This run uses the ASAP7 PDK with modified .lib files. The gates' delay, capacitance and power values were changed, so the results differ from those of the original ASAP7. The other PDK files (.lef, .gds, wire RC) are unchanged.

**config.mk**
```make
export PLATFORM = asap7
export DESIGN_NAME = spi_cmd_sequencer
export DESIGN_NICKNAME = d
export VERILOG_FILES = /design/src/rtl/spi_cmd_sequencer.sv
export SDC_FILE = /design/constraint.sdc
export NUM_CORES = 1
export LEC_CHECK = 0
export BC_NLDM_LIB_FILES = /design/modified/asap7sc7p5t_AO_RVT_FF_nldm_211120.lib /design/modified/asap7sc7p5t_INVBUF_RVT_FF_nldm_220122.lib /design/modified/asap7sc7p5t_OA_RVT_FF_nldm_211120.lib /design/modified/asap7sc7p5t_SIMPLE_RVT_FF_nldm_211120.lib /design/modified/asap7sc7p5t_SEQ_RVT_FF_nldm_220123.lib
export BUFFER_PORTS_ARGS = -buffer_cell BUFx3_ASAP7_75t_R
export CAP_MARGIN = 40
export CORE_ASPECT_RATIO = 1.1
export CORE_MARGIN = 3
export CORE_UTILIZATION = 30
export CORNER = BC
export DETAILED_ROUTE_END_ITERATION = 8
export PLACE_DENSITY_LB_ADDON = 0.12
export SYNTH_ARGS = -nofsm -noshare
export SYNTH_HDL_FRONTEND = slang
export SYNTH_SLANG_ARGS = --single-unit
```
**constraint.sdc**
```tcl
# times in ps, capacitances in fF
create_clock -name clk -period 250 [get_ports clk]
set_clock_uncertainty 20 [all_clocks]
set_input_delay 37.5 -clock clk [delete_from_list [all_inputs] [get_ports clk]]
set_output_delay 37.5 -clock clk [all_outputs]
set_load 0.5 [all_outputs]
```
**src/rtl/spi_cmd_sequencer.sv**
```systemverilog
// Command-queueing front end for the SPI master: buffers {byte, slave} commands,
// launches one transfer at a time and returns the received byte (or a watchdog error).
module spi_cmd_sequencer #(
  parameter  int NUM_SLAVES = 2,
  parameter  int DEPTH      = 4,
  parameter  int TIMEOUT    = 64,
  localparam int SW         = (NUM_SLAVES > 1) ? $clog2(NUM_SLAVES) : 1
) (
  input  logic          clk,
  input  logic          rst,
  input  logic          cmd_valid,
  output logic          cmd_ready,
  input  logic [7:0]    cmd_data,
  input  logic [SW-1:0] cmd_slave,
  output logic          rsp_valid,
  input  logic          rsp_ready,
  output logic [7:0]    rsp_data,
  output logic [SW-1:0] rsp_slave,
  output logic          rsp_err,
  output logic          m_start,
  output logic [7:0]    m_data_in,
  output logic [SW-1:0] m_slave_select,
  input  logic [7:0]    m_data_out,
  input  logic          m_done,
  output logic          busy
);
  localparam int AW = $clog2(DEPTH);
  localparam int CW = AW + 1;
  localparam int WW = $clog2(TIMEOUT + 1);

  typedef struct packed { logic [SW-1:0] slave; logic [7:0] data; } cmd_t;
  typedef struct packed { logic err; logic [SW-1:0] slave; logic [7:0] data; } rsp_t;
  typedef enum logic [1:0] {IDLE, ISSUE, WAIT_LOW, WAIT_HIGH} state_t;

  state_t        state, state_nx;
  logic          launch, rsp_push, rsp_pop, cmd_push, wdog_clr, wdog_exp;
  logic [WW-1:0] wdog;
  rsp_t          rsp_in, rsp_head;
  cmd_t          cmd_head;

  // command FIFO
  cmd_t          cmd_mem [DEPTH];
  logic [AW-1:0] cmd_wp, cmd_rp;
  logic [CW-1:0] cmd_cnt;

  assign cmd_ready = (cmd_cnt != CW'(DEPTH));
  assign cmd_push  = cmd_valid && cmd_ready;
  assign cmd_head  = cmd_mem[cmd_rp];

  always_ff @(posedge clk or posedge rst) begin
    if (rst) begin
      cmd_wp  <= '0;
      cmd_rp  <= '0;
      cmd_cnt <= '0;
    end else begin
      if (cmd_push) cmd_wp <= cmd_wp + 1'b1;
      if (launch)   cmd_rp <= cmd_rp + 1'b1;
      cmd_cnt <= cmd_cnt + CW'(cmd_push) - CW'(launch);
    end
  end

  always_ff @(posedge clk) begin
    if (cmd_push) cmd_mem[cmd_wp] <= {cmd_slave, cmd_data};
  end

  // response FIFO; storage is cleared so the head reads zero out of reset
  rsp_t          rsp_mem [DEPTH];
  logic [AW-1:0] rsp_wp, rsp_rp;
  logic [CW-1:0] rsp_cnt;

  assign rsp_valid = (rsp_cnt != '0);
  assign rsp_pop   = rsp_valid && rsp_ready;
  assign rsp_head  = rsp_mem[rsp_rp];
  assign rsp_data  = rsp_head.data;
  assign rsp_slave = rsp_head.slave;
  assign rsp_err   = rsp_head.err;

  always_ff @(posedge clk or posedge rst) begin
    if (rst) begin
      rsp_wp  <= '0;
      rsp_rp  <= '0;
      rsp_cnt <= '0;
      for (int i = 0; i < DEPTH; i++) rsp_mem[i] <= '0;
    end else begin
      if (rsp_push) begin
        rsp_mem[rsp_wp] <= rsp_in;
        rsp_wp          <= rsp_wp + 1'b1;
      end
      if (rsp_pop) rsp_rp <= rsp_rp + 1'b1;
      rsp_cnt <= rsp_cnt + CW'(rsp_push) - CW'(rsp_pop);
    end
  end

  // sequencer FSM; a launch needs a free response slot so the result can never be dropped
  assign wdog_exp = (wdog >= WW'(TIMEOUT - 1));

  always_ff @(posedge clk or posedge rst) begin
    if (rst) state <= IDLE;
    else     state <= state_nx;
  end

  always_comb begin
    state_nx = state;
    launch   = 1'b0;
    wdog_clr = 1'b0;
    rsp_push = 1'b0;
    rsp_in   = '{err: 1'b1, slave: m_slave_select, data: 8'h00};
    case (state)
      IDLE: begin
        if (cmd_cnt != '0 && rsp_cnt != CW'(DEPTH)) begin
          launch   = 1'b1;
          state_nx = ISSUE;
        end
      end
      ISSUE: begin
        wdog_clr = 1'b1;
        state_nx = WAIT_LOW;
      end
      WAIT_LOW: begin
        if (!m_done) begin
          wdog_clr = 1'b1;
          state_nx = WAIT_HIGH;
        end else if (wdog_exp) begin
          rsp_push = 1'b1;
          state_nx = IDLE;
        end
      end
      WAIT_HIGH: begin
        if (m_done) begin
          rsp_push = 1'b1;
          rsp_in   = '{err: 1'b0, slave: m_slave_select, data: m_data_out};
          state_nx = IDLE;
        end else if (wdog_exp) begin
          rsp_push = 1'b1;
          state_nx = IDLE;
        end
      end
      default: state_nx = IDLE;
    endcase
  end

  // watchdog: counts wait cycles, saturates at TIMEOUT
  always_ff @(posedge clk or posedge rst) begin
    if (rst)                                    wdog <= '0;
    else if (wdog_clr)                          wdog <= '0;
    else if ((state == WAIT_LOW || state == WAIT_HIGH) &&
             wdog != WW'(TIMEOUT))              wdog <= wdog + 1'b1;
  end

  // master-side outputs; data/select hold the last launched command
  always_ff @(posedge clk or posedge rst) begin
    if (rst) begin
      m_start        <= 1'b0;
      m_data_in      <= '0;
      m_slave_select <= '0;
    end else begin
      m_start <= launch;
      if (launch) begin
        m_data_in      <= cmd_head.data;
        m_slave_select <= cmd_head.slave;
      end
    end
  end

  assign busy = (state != IDLE) || (cmd_cnt != '0);

endmodule

```
**asap7_excerpts/config.mk**
```make
# From asap7/config.mk (excerpt)
# A value set with ?= is a default, which the design's own settings replace.
export DONT_USE_CELLS          = *x1p*_ASAP7* *xp*_ASAP7*
export DONT_USE_CELLS          += SDF* ICG*
export PLACE_DENSITY ?= 0.60
export MIN_ROUTING_LAYER       ?= M2
export MIN_CLK_ROUTING_LAYER   ?= M4
export MAX_ROUTING_LAYER       ?= M7
```
**asap7_excerpts/tech.lef**
```lef
# From asap7/lef/asap7_tech_1x_201209.lef (excerpt)
LAYER M2
  TYPE ROUTING ;
  DIRECTION HORIZONTAL ;
  WIDTH 0.018 ;
  PITCH 0.045 0.036 ;
END M2
LAYER M3
  TYPE ROUTING ;
  DIRECTION VERTICAL ;
  PITCH 0.036 ;
  WIDTH 0.018 ;
END M3
LAYER M4
  TYPE ROUTING ;
  DIRECTION HORIZONTAL ;
  PITCH 0.048 ;
  WIDTH 0.024 ;
END M4
LAYER M5
  TYPE ROUTING ;
  DIRECTION VERTICAL ;
  PITCH 0.048 ;
  WIDTH 0.024 ;
END M5
LAYER M6
  TYPE ROUTING ;
  DIRECTION HORIZONTAL ;
  PITCH 0.064 ;
  WIDTH 0.032 ;
END M6
LAYER M7
  TYPE ROUTING ;
  DIRECTION VERTICAL ;
  PITCH 0.064 ;
  WIDTH 0.032 ;
  TYPE ROUTING ;
  DIRECTION VERTICAL ;
END M7
# From asap7/lef/asap7sc7p5t_28_R_1x_220121a.lef (excerpt)
SITE asap7sc7p5t
  CLASS CORE ;
  SIZE 0.054 BY 0.270 ;
END asap7sc7p5t
```
**asap7_excerpts/setRC.tcl**
```tcl
# From asap7/setRC.tcl (excerpt)
# kohm/um and fF/um, for estimates until the routed wires are extracted.
set_layer_rc -layer M2 -resistance 4.62311E-02 -capacitance 1.84542E-01
set_layer_rc -layer M3 -resistance 3.63251E-02 -capacitance 1.53955E-01
set_layer_rc -layer M4 -resistance 2.03083E-02 -capacitance 1.89434E-01
set_layer_rc -layer M5 -resistance 1.93005E-02 -capacitance 1.71593E-01
set_layer_rc -layer M6 -resistance 1.18619E-02 -capacitance 1.76146E-01
set_layer_rc -layer M7 -resistance 1.25311E-02 -capacitance 1.47030E-01
set_wire_rc -signal -resistance 3.23151E-02 -capacitance 1.73323E-01
set_wire_rc -clock -resistance 5.13971E-02 -capacitance 1.44549E-01
```
**asap7_excerpts/modified/cells.lib**
```liberty
/* modified .lib (not the original values) */
/* An excerpt, not the whole library; the values are the modified ones that the flow read. It holds,
   for a selection of cell families, the type with the most total area after synthesis. Some cells
   of the worst setup path after synthesis are included. Delay tables are given for some arcs of
   that path, cut to the rows and columns near its slews and loads. Of an arc's conditions, only
   those that set its delay on the path are kept. Further tables are examples, with their first few
   index points only. All files have the units and conditions of the first. Everything else is left
   out. */
/* /design/modified/asap7sc7p5t_AO_RVT_FF_nldm_211120.lib (modified) */
library (asap7sc7p5t_AO_RVT_FF_nldm_211120) {
  delay_model : table_lookup;
  capacitive_load_unit (1,ff);
  leakage_power_unit : "1pW";
  time_unit : "1ps";
  voltage_unit : "1V";
  nom_voltage : 0.77;
  lu_table_template (delay_template_7x7_x1) {
    variable_1 : input_net_transition;
    variable_2 : total_output_net_capacitance;
  }
  power_lut_template (power_template_7x7_x1) {
    variable_1 : input_transition_time;
    variable_2 : total_output_net_capacitance;
  }
  cell (AO21x1_ASAP7_75t_R) {
    area : 0.08748;
    leakage_power () {
      value : 54.13;
    }
    pin (Y) {
      direction : output;
      function : "(A1 * A2) + (B)";
      timing () {
        related_pin : "A1";
        timing_sense : positive_unate;
        timing_type : combinational;
        cell_rise (delay_template_7x7_x1) {
          index_1 ("5, 10, 20");
          index_2 ("0.72, 1.44, 2.88");
          values ( \
            "10.3366, 12.2435, 15.659", \
            "11.0726, 12.9826, 16.3936", \
            "12.2912, 14.2362, 17.6834" \
          );
        }
      }
      internal_power () {
        related_pin : "B";
        when : "(!A1 * !A2)";
        rise_power (power_template_7x7_x1) {
          index_1 ("5, 10, 20");
          index_2 ("0.72, 1.44");
          values ( \
            "0.176879, 0.185201", \
            "0.168386, 0.175234", \
            "0.163414, 0.16962" \
          );
        }
      }
    }
    pin (A1) {
      direction : input;
      capacitance : 0.496006;
    }
    pin (A2) {
      direction : input;
      capacitance : 0.507338;
    }
    pin (B) {
      direction : input;
      capacitance : 0.50757;
    }
  }
}
/* /design/modified/asap7sc7p5t_INVBUF_RVT_FF_nldm_220122.lib (modified) */
library (asap7sc7p5t_INVBUF_RVT_FF_nldm_211120) {
  lu_table_template (delay_template_7x7_x1) {
    variable_1 : input_net_transition;
    variable_2 : total_output_net_capacitance;
  }
  cell (BUFx12f_ASAP7_75t_R) {
    area : 0.26244;
    pin (Y) {
      direction : output;
      function : "A";
      timing () {
        related_pin : "A";
        timing_sense : positive_unate;
        timing_type : combinational;
        cell_rise (delay_template_7x7_x1) {
          index_1 ("10, 20");
          index_2 ("5.76, 11.52");
          values ( \
            "12.3598, 14.0852", \
            "14.6738, 16.4192" \
          );
        }
      }
    }
    pin (A) {
      direction : input;
      capacitance : 2.44564;
    }
  }
  cell (BUFx2_ASAP7_75t_R) {
    area : 0.0729;
    leakage_power () {
      value : 70.4527;
    }
    pin (Y) {
      direction : output;
      function : "A";
    }
    pin (A) {
      direction : input;
      capacitance : 0.542419;
    }
  }
  cell (INVx1_ASAP7_75t_R) {
    area : 0.04374;
    leakage_power () {
      value : 26.4191;
    }
    pin (Y) {
      direction : output;
      function : "!A";
    }
    pin (A) {
      direction : input;
      capacitance : 0.574321;
    }
  }
  cell (INVx5_ASAP7_75t_R) {
    area : 0.10206;
    pin (Y) {
      direction : output;
      function : "!A";
      timing () {
        related_pin : "A";
        timing_sense : negative_unate;
        timing_type : combinational;
        cell_rise (delay_template_7x7_x1) {
          index_1 ("20, 40, 80");
          index_2 ("2.88, 5.76");
          values ( \
            "8.7727, 11.7243", \
            "11.6109, 15.5018", \
            "15.6277, 20.7617" \
          );
        }
      }
    }
    pin (A) {
      direction : input;
      capacitance : 2.71187;
    }
  }
}
/* /design/modified/asap7sc7p5t_OA_RVT_FF_nldm_211120.lib (modified) */
library (asap7sc7p5t_OA_RVT_FF_nldm_211120) {
  lu_table_template (delay_template_7x7_x1) {
    variable_1 : input_net_transition;
    variable_2 : total_output_net_capacitance;
  }
  cell (OA21x2_ASAP7_75t_R) {
    area : 0.10206;
    leakage_power () {
      value : 58.0126;
    }
    pin (Y) {
      direction : output;
      function : "(A1 * B) + (A2 * B)";
    }
    pin (A1) {
      direction : input;
      capacitance : 0.500869;
    }
    pin (A2) {
      direction : input;
      capacitance : 0.525277;
    }
    pin (B) {
      direction : input;
      capacitance : 0.51542;
    }
  }
  cell (OA22x2_ASAP7_75t_R) {
    area : 0.1458;
    pin (Y) {
      direction : output;
      function : "(A1 * B1) + (A1 * B2) + (A2 * B1) + (A2 * B2)";
      timing () {
        related_pin : "A2";
        timing_sense : positive_unate;
        timing_type : combinational;
        when : "(!A1 * B1 * !B2)";
        cell_rise (delay_template_7x7_x1) {
          index_1 ("10, 20, 40");
          index_2 ("1.44, 2.88, 5.76");
          values ( \
            "20.6114, 23.5422, 28.6666", \
            "23.8398, 26.8094, 31.8743", \
            "28.6689, 31.7036, 36.8697" \
          );
        }
      }
    }
    pin (A1) {
      direction : input;
      capacitance : 0.494759;
    }
    pin (A2) {
      direction : input;
      capacitance : 0.526169;
    }
    pin (B1) {
      direction : input;
      capacitance : 0.456194;
    }
    pin (B2) {
      direction : input;
      capacitance : 0.500747;
    }
  }
}
/* /design/modified/asap7sc7p5t_SIMPLE_RVT_FF_nldm_211120.lib (modified) */
library (asap7sc7p5t_SIMPLE_RVT_FF_nldm_250407) {
  lu_table_template (delay_template_7x7) {
    variable_1 : input_net_transition;
    variable_2 : total_output_net_capacitance;
  }
  power_lut_template (power_template_7x7) {
    variable_1 : input_transition_time;
    variable_2 : total_output_net_capacitance;
  }
  cell (AND2x2_ASAP7_75t_R) {
    area : 0.08748;
    cell_leakage_power : 74.9394;
    leakage_power () {
      value : 74.9394;
    }
    pin (Y) {
      direction : output;
      function : "(A * B)";
      timing () {
        related_pin : "B";
        timing_sense : positive_unate;
        timing_type : combinational;
        cell_fall (delay_template_7x7) {
          index_1 ("5, 10");
          index_2 ("1.44, 2.88");
          values ( \
            "15.6009, 18.1133", \
            "17.4401, 19.9527" \
          );
        }
      }
    }
    pin (A) {
      direction : input;
      capacitance : 0.401524;
    }
    pin (B) {
      direction : input;
      capacitance : 0.409678;
    }
  }
  cell (FAx1_ASAP7_75t_R) {
    area : 0.20412;
    cell_leakage_power : 78.5322;
    leakage_power () {
      value : 78.5322;
    }
    pin (CON) {
      direction : output;
      function : "(!A * !B) + (!A * !CI) + (!B * !CI)";
      timing () {
        related_pin : "CI";
        timing_sense : negative_unate;
        timing_type : combinational;
        when : "(!A * B)";
        cell_rise (delay_template_7x7) {
          index_1 ("5, 10");
          index_2 ("0.72, 1.44");
          values ( \
            "12.2621, 15.7949", \
            "13.5592, 17.1148" \
          );
        }
      }
    }
    pin (SN) {
      direction : output;
      function : "(A * B * !CI) + (A * !B * CI) + (!A * B * CI) + (!A * !B * !CI)";
    }
    pin (A) {
      direction : input;
      capacitance : 1.87982;
    }
    pin (B) {
      direction : input;
      capacitance : 2.06262;
    }
    pin (CI) {
      direction : input;
      capacitance : 1.51919;
    }
  }
  cell (NAND2x1_ASAP7_75t_R) {
    area : 0.08748;
    cell_leakage_power : 29.9393;
    leakage_power () {
      value : 29.9393;
    }
    pin (Y) {
      direction : output;
      function : "(!A) + (!B)";
      internal_power () {
        related_pin : "B";
        rise_power (power_template_7x7) {
          index_1 ("5, 10");
          index_2 ("0.72, 1.44, 2.88");
          values ( \
            "0.347049, 0.379437, 0.409071", \
            "0.316529, 0.344629, 0.377313" \
          );
        }
      }
    }
    pin (A) {
      direction : input;
      capacitance : 0.841604;
    }
    pin (B) {
      direction : input;
      capacitance : 0.842829;
    }
  }
  cell (NAND3x2_ASAP7_75t_R) {
    area : 0.2916;
    pin (Y) {
      direction : output;
      function : "(!A) + (!B) + (!C)";
      timing () {
        related_pin : "C";
        timing_sense : negative_unate;
        timing_type : combinational;
        cell_fall (delay_template_7x7) {
          index_1 ("5, 10, 20");
          index_2 ("5.76, 11.52, 23.04");
          values ( \
            "11.3013, 16.9898, 28.311", \
            "12.1787, 17.8832, 29.21", \
            "13.4862, 19.3247, 30.6657" \
          );
        }
      }
    }
    pin (A) {
      direction : input;
      capacitance : 2.25506;
    }
    pin (B) {
      direction : input;
      capacitance : 2.20033;
    }
    pin (C) {
      direction : input;
      capacitance : 2.04149;
    }
  }
  cell (NOR2x1_ASAP7_75t_R) {
    area : 0.08748;
    cell_leakage_power : 27.5237;
    leakage_power () {
      value : 27.5237;
    }
    pin (Y) {
      direction : output;
      function : "(!A * !B)";
      timing () {
        related_pin : "A";
        timing_sense : negative_unate;
        timing_type : combinational;
        cell_rise (delay_template_7x7) {
          index_1 ("5, 10, 20");
          index_2 ("0.72, 1.44");
          values ( \
            "5.69748, 7.28375", \
            "6.72087, 8.35777", \
            "8.03932, 9.99096" \
          );
        }
      }
    }
    pin (A) {
      direction : input;
      capacitance : 1.04586;
    }
    pin (B) {
      direction : input;
      capacitance : 1.06002;
    }
  }
  cell (OR3x1_ASAP7_75t_R) {
    area : 0.08748;
    cell_leakage_power : 43.684;
    leakage_power () {
      value : 43.684;
    }
    pin (Y) {
      direction : output;
      function : "(A) + (B) + (C)";
      timing () {
        related_pin : "A";
        timing_sense : positive_unate;
        timing_type : combinational;
        cell_rise (delay_template_7x7) {
          index_1 ("5, 10");
          index_2 ("0.72, 1.44");
          values ( \
            "8.28799, 10.0149", \
            "9.45553, 11.1846" \
          );
        }
      }
    }
    pin (A) {
      direction : input;
      capacitance : 0.562178;
    }
    pin (B) {
      direction : input;
      capacitance : 0.527341;
    }
    pin (C) {
      direction : input;
      capacitance : 0.55579;
    }
  }
  cell (TIEHIx1_ASAP7_75t_R) {
    area : 0.04374;
    cell_leakage_power : 0.56215;
    leakage_power () {
      value : 0.56215;
    }
    pin (H) {
      direction : output;
      function : "1";
    }
  }
  cell (XNOR2x2_ASAP7_75t_R) {
    area : 0.16038;
    cell_leakage_power : 109.599;
    leakage_power () {
      value : 109.599;
    }
    pin (Y) {
      direction : output;
      function : "(A * B) + (!A * !B)";
      timing () {
        related_pin : "B";
        timing_sense : negative_unate;
        timing_type : combinational;
        when : "!A";
        cell_fall (delay_template_7x7) {
          index_1 ("5, 10, 20, 40");
          index_2 ("1.44, 2.88");
          values ( \
            "15.964, 17.6506", \
            "16.7441, 18.4273", \
            "17.9858, 19.6698", \
            "19.7036, 21.3723" \
          );
        }
      }
    }
    pin (A) {
      direction : input;
      capacitance : 0.790035;
    }
    pin (B) {
      direction : input;
      capacitance : 0.740468;
    }
  }
}
/* /design/modified/asap7sc7p5t_SEQ_RVT_FF_nldm_220123.lib (modified) */
library (asap7sc7p5t_SEQ_RVT_FF_nldm_220123) {
  lu_table_template (delay_template_7x7) {
    variable_1 : input_net_transition;
    variable_2 : total_output_net_capacitance;
  }
  power_lut_template (passive_power_template_7x1) {
    variable_1 : input_transition_time;
  }
  cell (DFFASRHQNx1_ASAP7_75t_R) {
    area : 0.37908;
    leakage_power () {
      value : 135.376;
    }
    pin (QN) {
      direction : output;
      function : "IQN";
      timing () {
        related_pin : "CLK";
        timing_sense : non_unate;
        timing_type : rising_edge;
        cell_fall (delay_template_7x7) {
          index_1 ("5, 10");
          index_2 ("2.88, 5.76, 11.52");
          values ( \
            "29.4567, 35.5256, 45.3132", \
            "30.4255, 36.4927, 46.2799" \
          );
        }
      }
    }
    pin (CLK) {
      direction : input;
      capacitance : 0.457868;
      internal_power () {
        when : "(!D * !RESETN * !SETN * !QN)";
        rise_power (passive_power_template_7x1) {
          index_1 ("5, 10");
          values ( \
            "0.371295, 0.365923" \
          );
        }
      }
    }
    pin (D) {
      direction : input;
      capacitance : 0.56732;
    }
    pin (RESETN) {
      direction : input;
      capacitance : 0.730647;
    }
    pin (SETN) {
      direction : input;
      capacitance : 1.05966;
    }
    ff (IQN,IQNN) {
      clear : "!SETN";
      clocked_on : "CLK";
      next_state : "!D";
      preset : "!RESETN";
    }
  }
}
```
Results with the modified .lib:
# --- Use of the excerpt's cells after synthesis ---
synth_cells_by_type:
  columns: ["lib_cell", "n", "total_area_um2"]
  rows:
  - ["DFFASRHQNx1", 73, 27.673]
  - ["NAND2x1", 70, 6.124]
  - ["AO21x1", 66, 5.774]
  - ["OA21x2", 53, 5.409]
  - ["NOR2x1", 45, 3.937]
  - ["INVx1", 62, 2.712]
  - ["BUFx2", 29, 2.114]
  - ["XNOR2x2", 13, 2.085]
  - ["AND2x2", 18, 1.575]
  - ["OR3x1", 6, 0.525]
  - ["FAx1", 2, 0.408]
  - ["NAND3x2", 1, 0.292]
  - ["BUFx12f", 1, 0.262]
  - ["OA22x2", 1, 0.146]
  - ["INVx5", 1, 0.102]
  - ["TIEHIx1", 1, 0.044]
  - ["other types (19)", 114, 19.668]
  - ["total", 556, 78.849]

# --- Worst setup path after synthesis, arc by arc ---
# No wires, ideal clock.
synth_path_start:
  path_type: "register -> register"
  launch_clock_arrival_ps: 0.0
synth_path_arcs:
  columns: ["lib_cell", "arc", "edge_in_out", "input_transition_ps", "fanout", "load_cap_fF", "cell_delay_ps"]
  rows:
  - ["DFFASRHQNx1", "CLK -> QN", "rise -> fall", 0.0, 4, 4.66, 32.2]
  - ["NAND2x2", "A -> Y", "fall -> rise", 22.2, 4, 2.42, 14.2]
  - ["OA22x2", "A2 -> Y", "rise -> rise", 15.6, 2, 2.55, 24.7]
  - ["NAND3x2", "C -> Y", "rise -> fall", 13.9, 10, 7.67, 14.6]
  - ["INVx5", "A -> Y", "fall -> rise", 25.1, 5, 4.16, 10.9]
  - ["BUFx12f", "A -> Y", "rise -> rise", 12.9, 10, 5.28, 12.9]
  - ["XNOR2x2", "B -> Y", "rise -> fall", 6.4, 2, 1.08, 15.8]
  - ["AND2x2", "B -> Y", "fall -> fall", 5.0, 1, 1.52, 15.8]
  - ["FAx1", "CI -> CON", "fall -> rise", 8.4, 1, 0.74, 13.2]
  - ["XNOR2x2", "B -> Y", "rise -> fall", 24.2, 1, 0.67, 17.4]
  - ["XNOR2x2", "B -> Y", "fall -> rise", 4.4, 1, 0.57, 12.2]
synth_path_end:
  arrival_time_ps: 183.9
  t_required_ps: 220.9
  path_slack_ps: 37.0

Results with the modified .lib:
==> results.toml <==
[clocking]
root_buffer = "BUFx4"
clock-sinks = 109
cts_made_buffers = 9
clk_pin_slew_worst_paths_ps = 23
cts_tree = "built"
htreeDepth = 3
clk_latency_ps = 47
clk_path_buf_depth = 2
cts_resized = 0

[route]
drt_iter0_markers = 72
m4WireLength_um = 79
drc = 0
wire_per_inst_um = 1.95
vias = 4965
drt_pre_antenna_iters = 4
finalWirelength_um = 1580
drt-m2-wl_um = 686
ant_nets = 0
dr_wl_m3_um = 777
viasPerCell = 6.14

[setup_path]
cp.arrival_ps = 172
critical-path-top-delay-family = "compound AO/OA/AOI/OAI gates"
worstSetupPathType = "flop to output pin"
critPathSlowestCell = "DFFASRHQNx1"
required_ps = 193
end_kind = "output pin"
cp_max_fo = 33
worst-path-buf-inv = 2
max_stage_delay_ps = 30
path_cells = "BUFx6f, NAND2x1, OA211x2, AO21x1, BUFx3"
startpoint_type = "flop"

[global_route]
grt_usage_pct = 3.90
first_global_vias = 4693
grt_pass1_wl_um = 2470
grt-ovfl-total = 0
grt_max_degree = 34

[synthesis]
ys_seq_area_share_pct = 48.4
syn_area_per_cell_um2 = 0.142
ys_ff_latch = 109
syn-cell-area_um2 = 78.8
synthCells = 556
yosysUniqueCellTypes = 35
yosys_warnings = 1

[floorplan]
die_width_um = 21.5
die-height_um = 23.0
core_area_um2 = 258
io_pins = 45
start_util_pct = 30.6
fp-row-count = 62
design.die.area_um2 = 494

[sta]
maxSlewHeadroom_pct = 77.2
fin_setup_tns_ps = 0
finalHoldWorstSlack_ps = 2.43
slew_violations = 0
finalHoldViolations = 0
fmax_mhz = 4360
fin_crit_sh_pct = 91.8
min_period_ps = 230
worst_slew_pin_slew_ps = 73.0
finalSetupViolCount = 0
rsz0062_at_grt = "no"

[pwr]
leakage_nw = 30.0
power.density_nw_per_um2 = 42000
peakVddDrop_mv = 9.10

[layout]
n_antenna_cell = 0
drive_gt1_share_pct = 31.2
area_growth_syn_to_layout_pct = 15.2
nets = 704
fill_cells = 1278
layout_common_cells = "73 x DFFASRHQNx1, 73 x TIEHIx1, 70 x NAND2x1"

[hold_path]
hold_class = "primary input to async pin"

[status]
status = "complete, no violations"

[place]
portBuffers = 44
post-dp-hpwl_um = 1140
gp_congestion = 0.521

[job]
maxCapViolations = 0
## where the power goes
| part | switching [mW] | total [mW] | internal (mW) |
|---|---|---|---|
| Sequential | 0.260 | 1.56 | 1.30 |
| Clock | 0.223 | 0.411 | 0.188 |
| Combinational | 0.622 | 1.85 | 1.22 |
| Total | 1.11 | 3.82 | 2.71 |
## cells in the mapped netlist, drive strengths merged
library cell / n / area (um^2)
XNOR2: 13 / 2.08
OR4: 1 / 0.102
OA211: 17 / 1.98
DFFHQN: 36 / 10.5
AO221: 6 / 0.919
AOI21: 4 / 0.467
OA22: 1 / 0.146
BUF: 38 / 3.19
AND5: 1 / 0.117
AO211: 4 / 0.933
AO32: 1 / 0.117
NAND3: 2 / 0.452
OR3: 6 / 0.525
XOR2: 2 / 0.321
INV: 63 / 2.81
NOR2: 45 / 3.94
OAI21: 5 / 0.583
OR2: 4 / 0.379
DFFASRHQN: 73 / 27.7
AND3: 15 / 1.31
AND2: 18 / 1.57
TIEHI: 1 / 0.0437
FA: 2 / 0.408
AO21: 66 / 5.77
AND4: 8 / 0.816
NAND2: 71 / 6.27
OA21: 53 / 5.41
## path summary, 6_finish.rpt
check / from / endpoint / slack (ps) / depth (start not counted)
max: rsp_rp[1]$_DFFE_PP0P_ / rsp_slave / 20 / 5
min: rst / wdog[5]$_DFFE_PP0P_ / 2 / 3
max reg2reg: cmd_cnt[1]$_DFF_PP0_ / cmd_cnt[2]$_DFF_PP0_ / 33 / 9
min reg2reg: m_data_in[2]$_DFFE_PP0P_ / m_data_in[2]$_DFFE_PP0P_ / 5 / 1
max in group asynchronous: rst / rsp_mem[3]$_DFFE_PP0P_ / 151 / 4
min in group clk: m_data_in[2]$_DFFE_PP0P_ / m_data_in[2]$_DFFE_PP0P_ / 5 / 1
## registers in the layout, summed over array words and instances, names as in the netlist
register	count
rsp_mem	40
cmd_mem	36
m_data_in	8
wdog	7
cmd_cnt	3
rsp_cnt	3
cmd_rp	2
cmd_wp	2
rsp_rp	2
rsp_wp	2
state	2
m_slave_select	1
m_start	1
## tightest hold or removal path, cell delays in order
cell,delay [ps]
BUFx2,10
BUFx3,11
INVx2,27
## routing by layer
metal,GRT usage (%),vias to the layer above,share of wire (%)
M3,7.85,146,49
M4,1.08,36,5.0
M5,1.09,0,2.3
M2,8.84,2807,43
M6,0,0,0
M1,-,1976,-
M7,0,-,0
## stage by stage
step / utilization, % / std cells / cell area [um^2] / power (mW) / setup slack [ps]
6_report: 35.3 / 809 / 90.9 / 3.82 / 20.5
4_1_cts: 35.2 / 805 / 90.6 / 3.85 / 4.72
2_1_floorplan: - / 628 / 82.0 / 3.19 / 37.0
3_3_place_gp: 33.8 / 767 / 87.1 / 3.43 / 35.7
3_5_place_dp: 33.8 / 767 / 87.1 / 3.44 / 32.8
5_1_grt: 35.3 / 809 / 90.9 / 3.97 / 10.8
## timing repair
action | in CTS | in global routing
endpoints found under the hold margin | 57 | 3
hold buffers | 22 | 3
setup buffers | 0 | 1
setup endpoints to repair | 0 | 2
## layout make-up
cell class | count | area, um^2 | share of cell area (%)
clock buffers | 10 | 1.24 | 1.36
clock inverters | 6 | 0.583 | 0.642
inverters | 63 | 2.83 | 3.11
multi-input cells | 345 | 34.6 | 38.1
flip-flops and latches | 109 | 38.2 | 42.0
well taps | 124 | 3.62 | 3.98
tie cells | 73 | 3.19 | 3.51
repair buffers | 79 | 6.60 | 7.27
## logic make-up after synthesis
kind of cell / after synthesis / share of synthesized area [%]
simple gates: 171 / 19.6
compound gates: 157 / 20.7
other cells: 1 / 0.0555
flops: 109 / 48.4
fa+ha+maj: 2 / 0.518
xor+xnor: 15 / 3.05
buf+inv: 101 / 7.62
(Power assumes the default switching activity.)
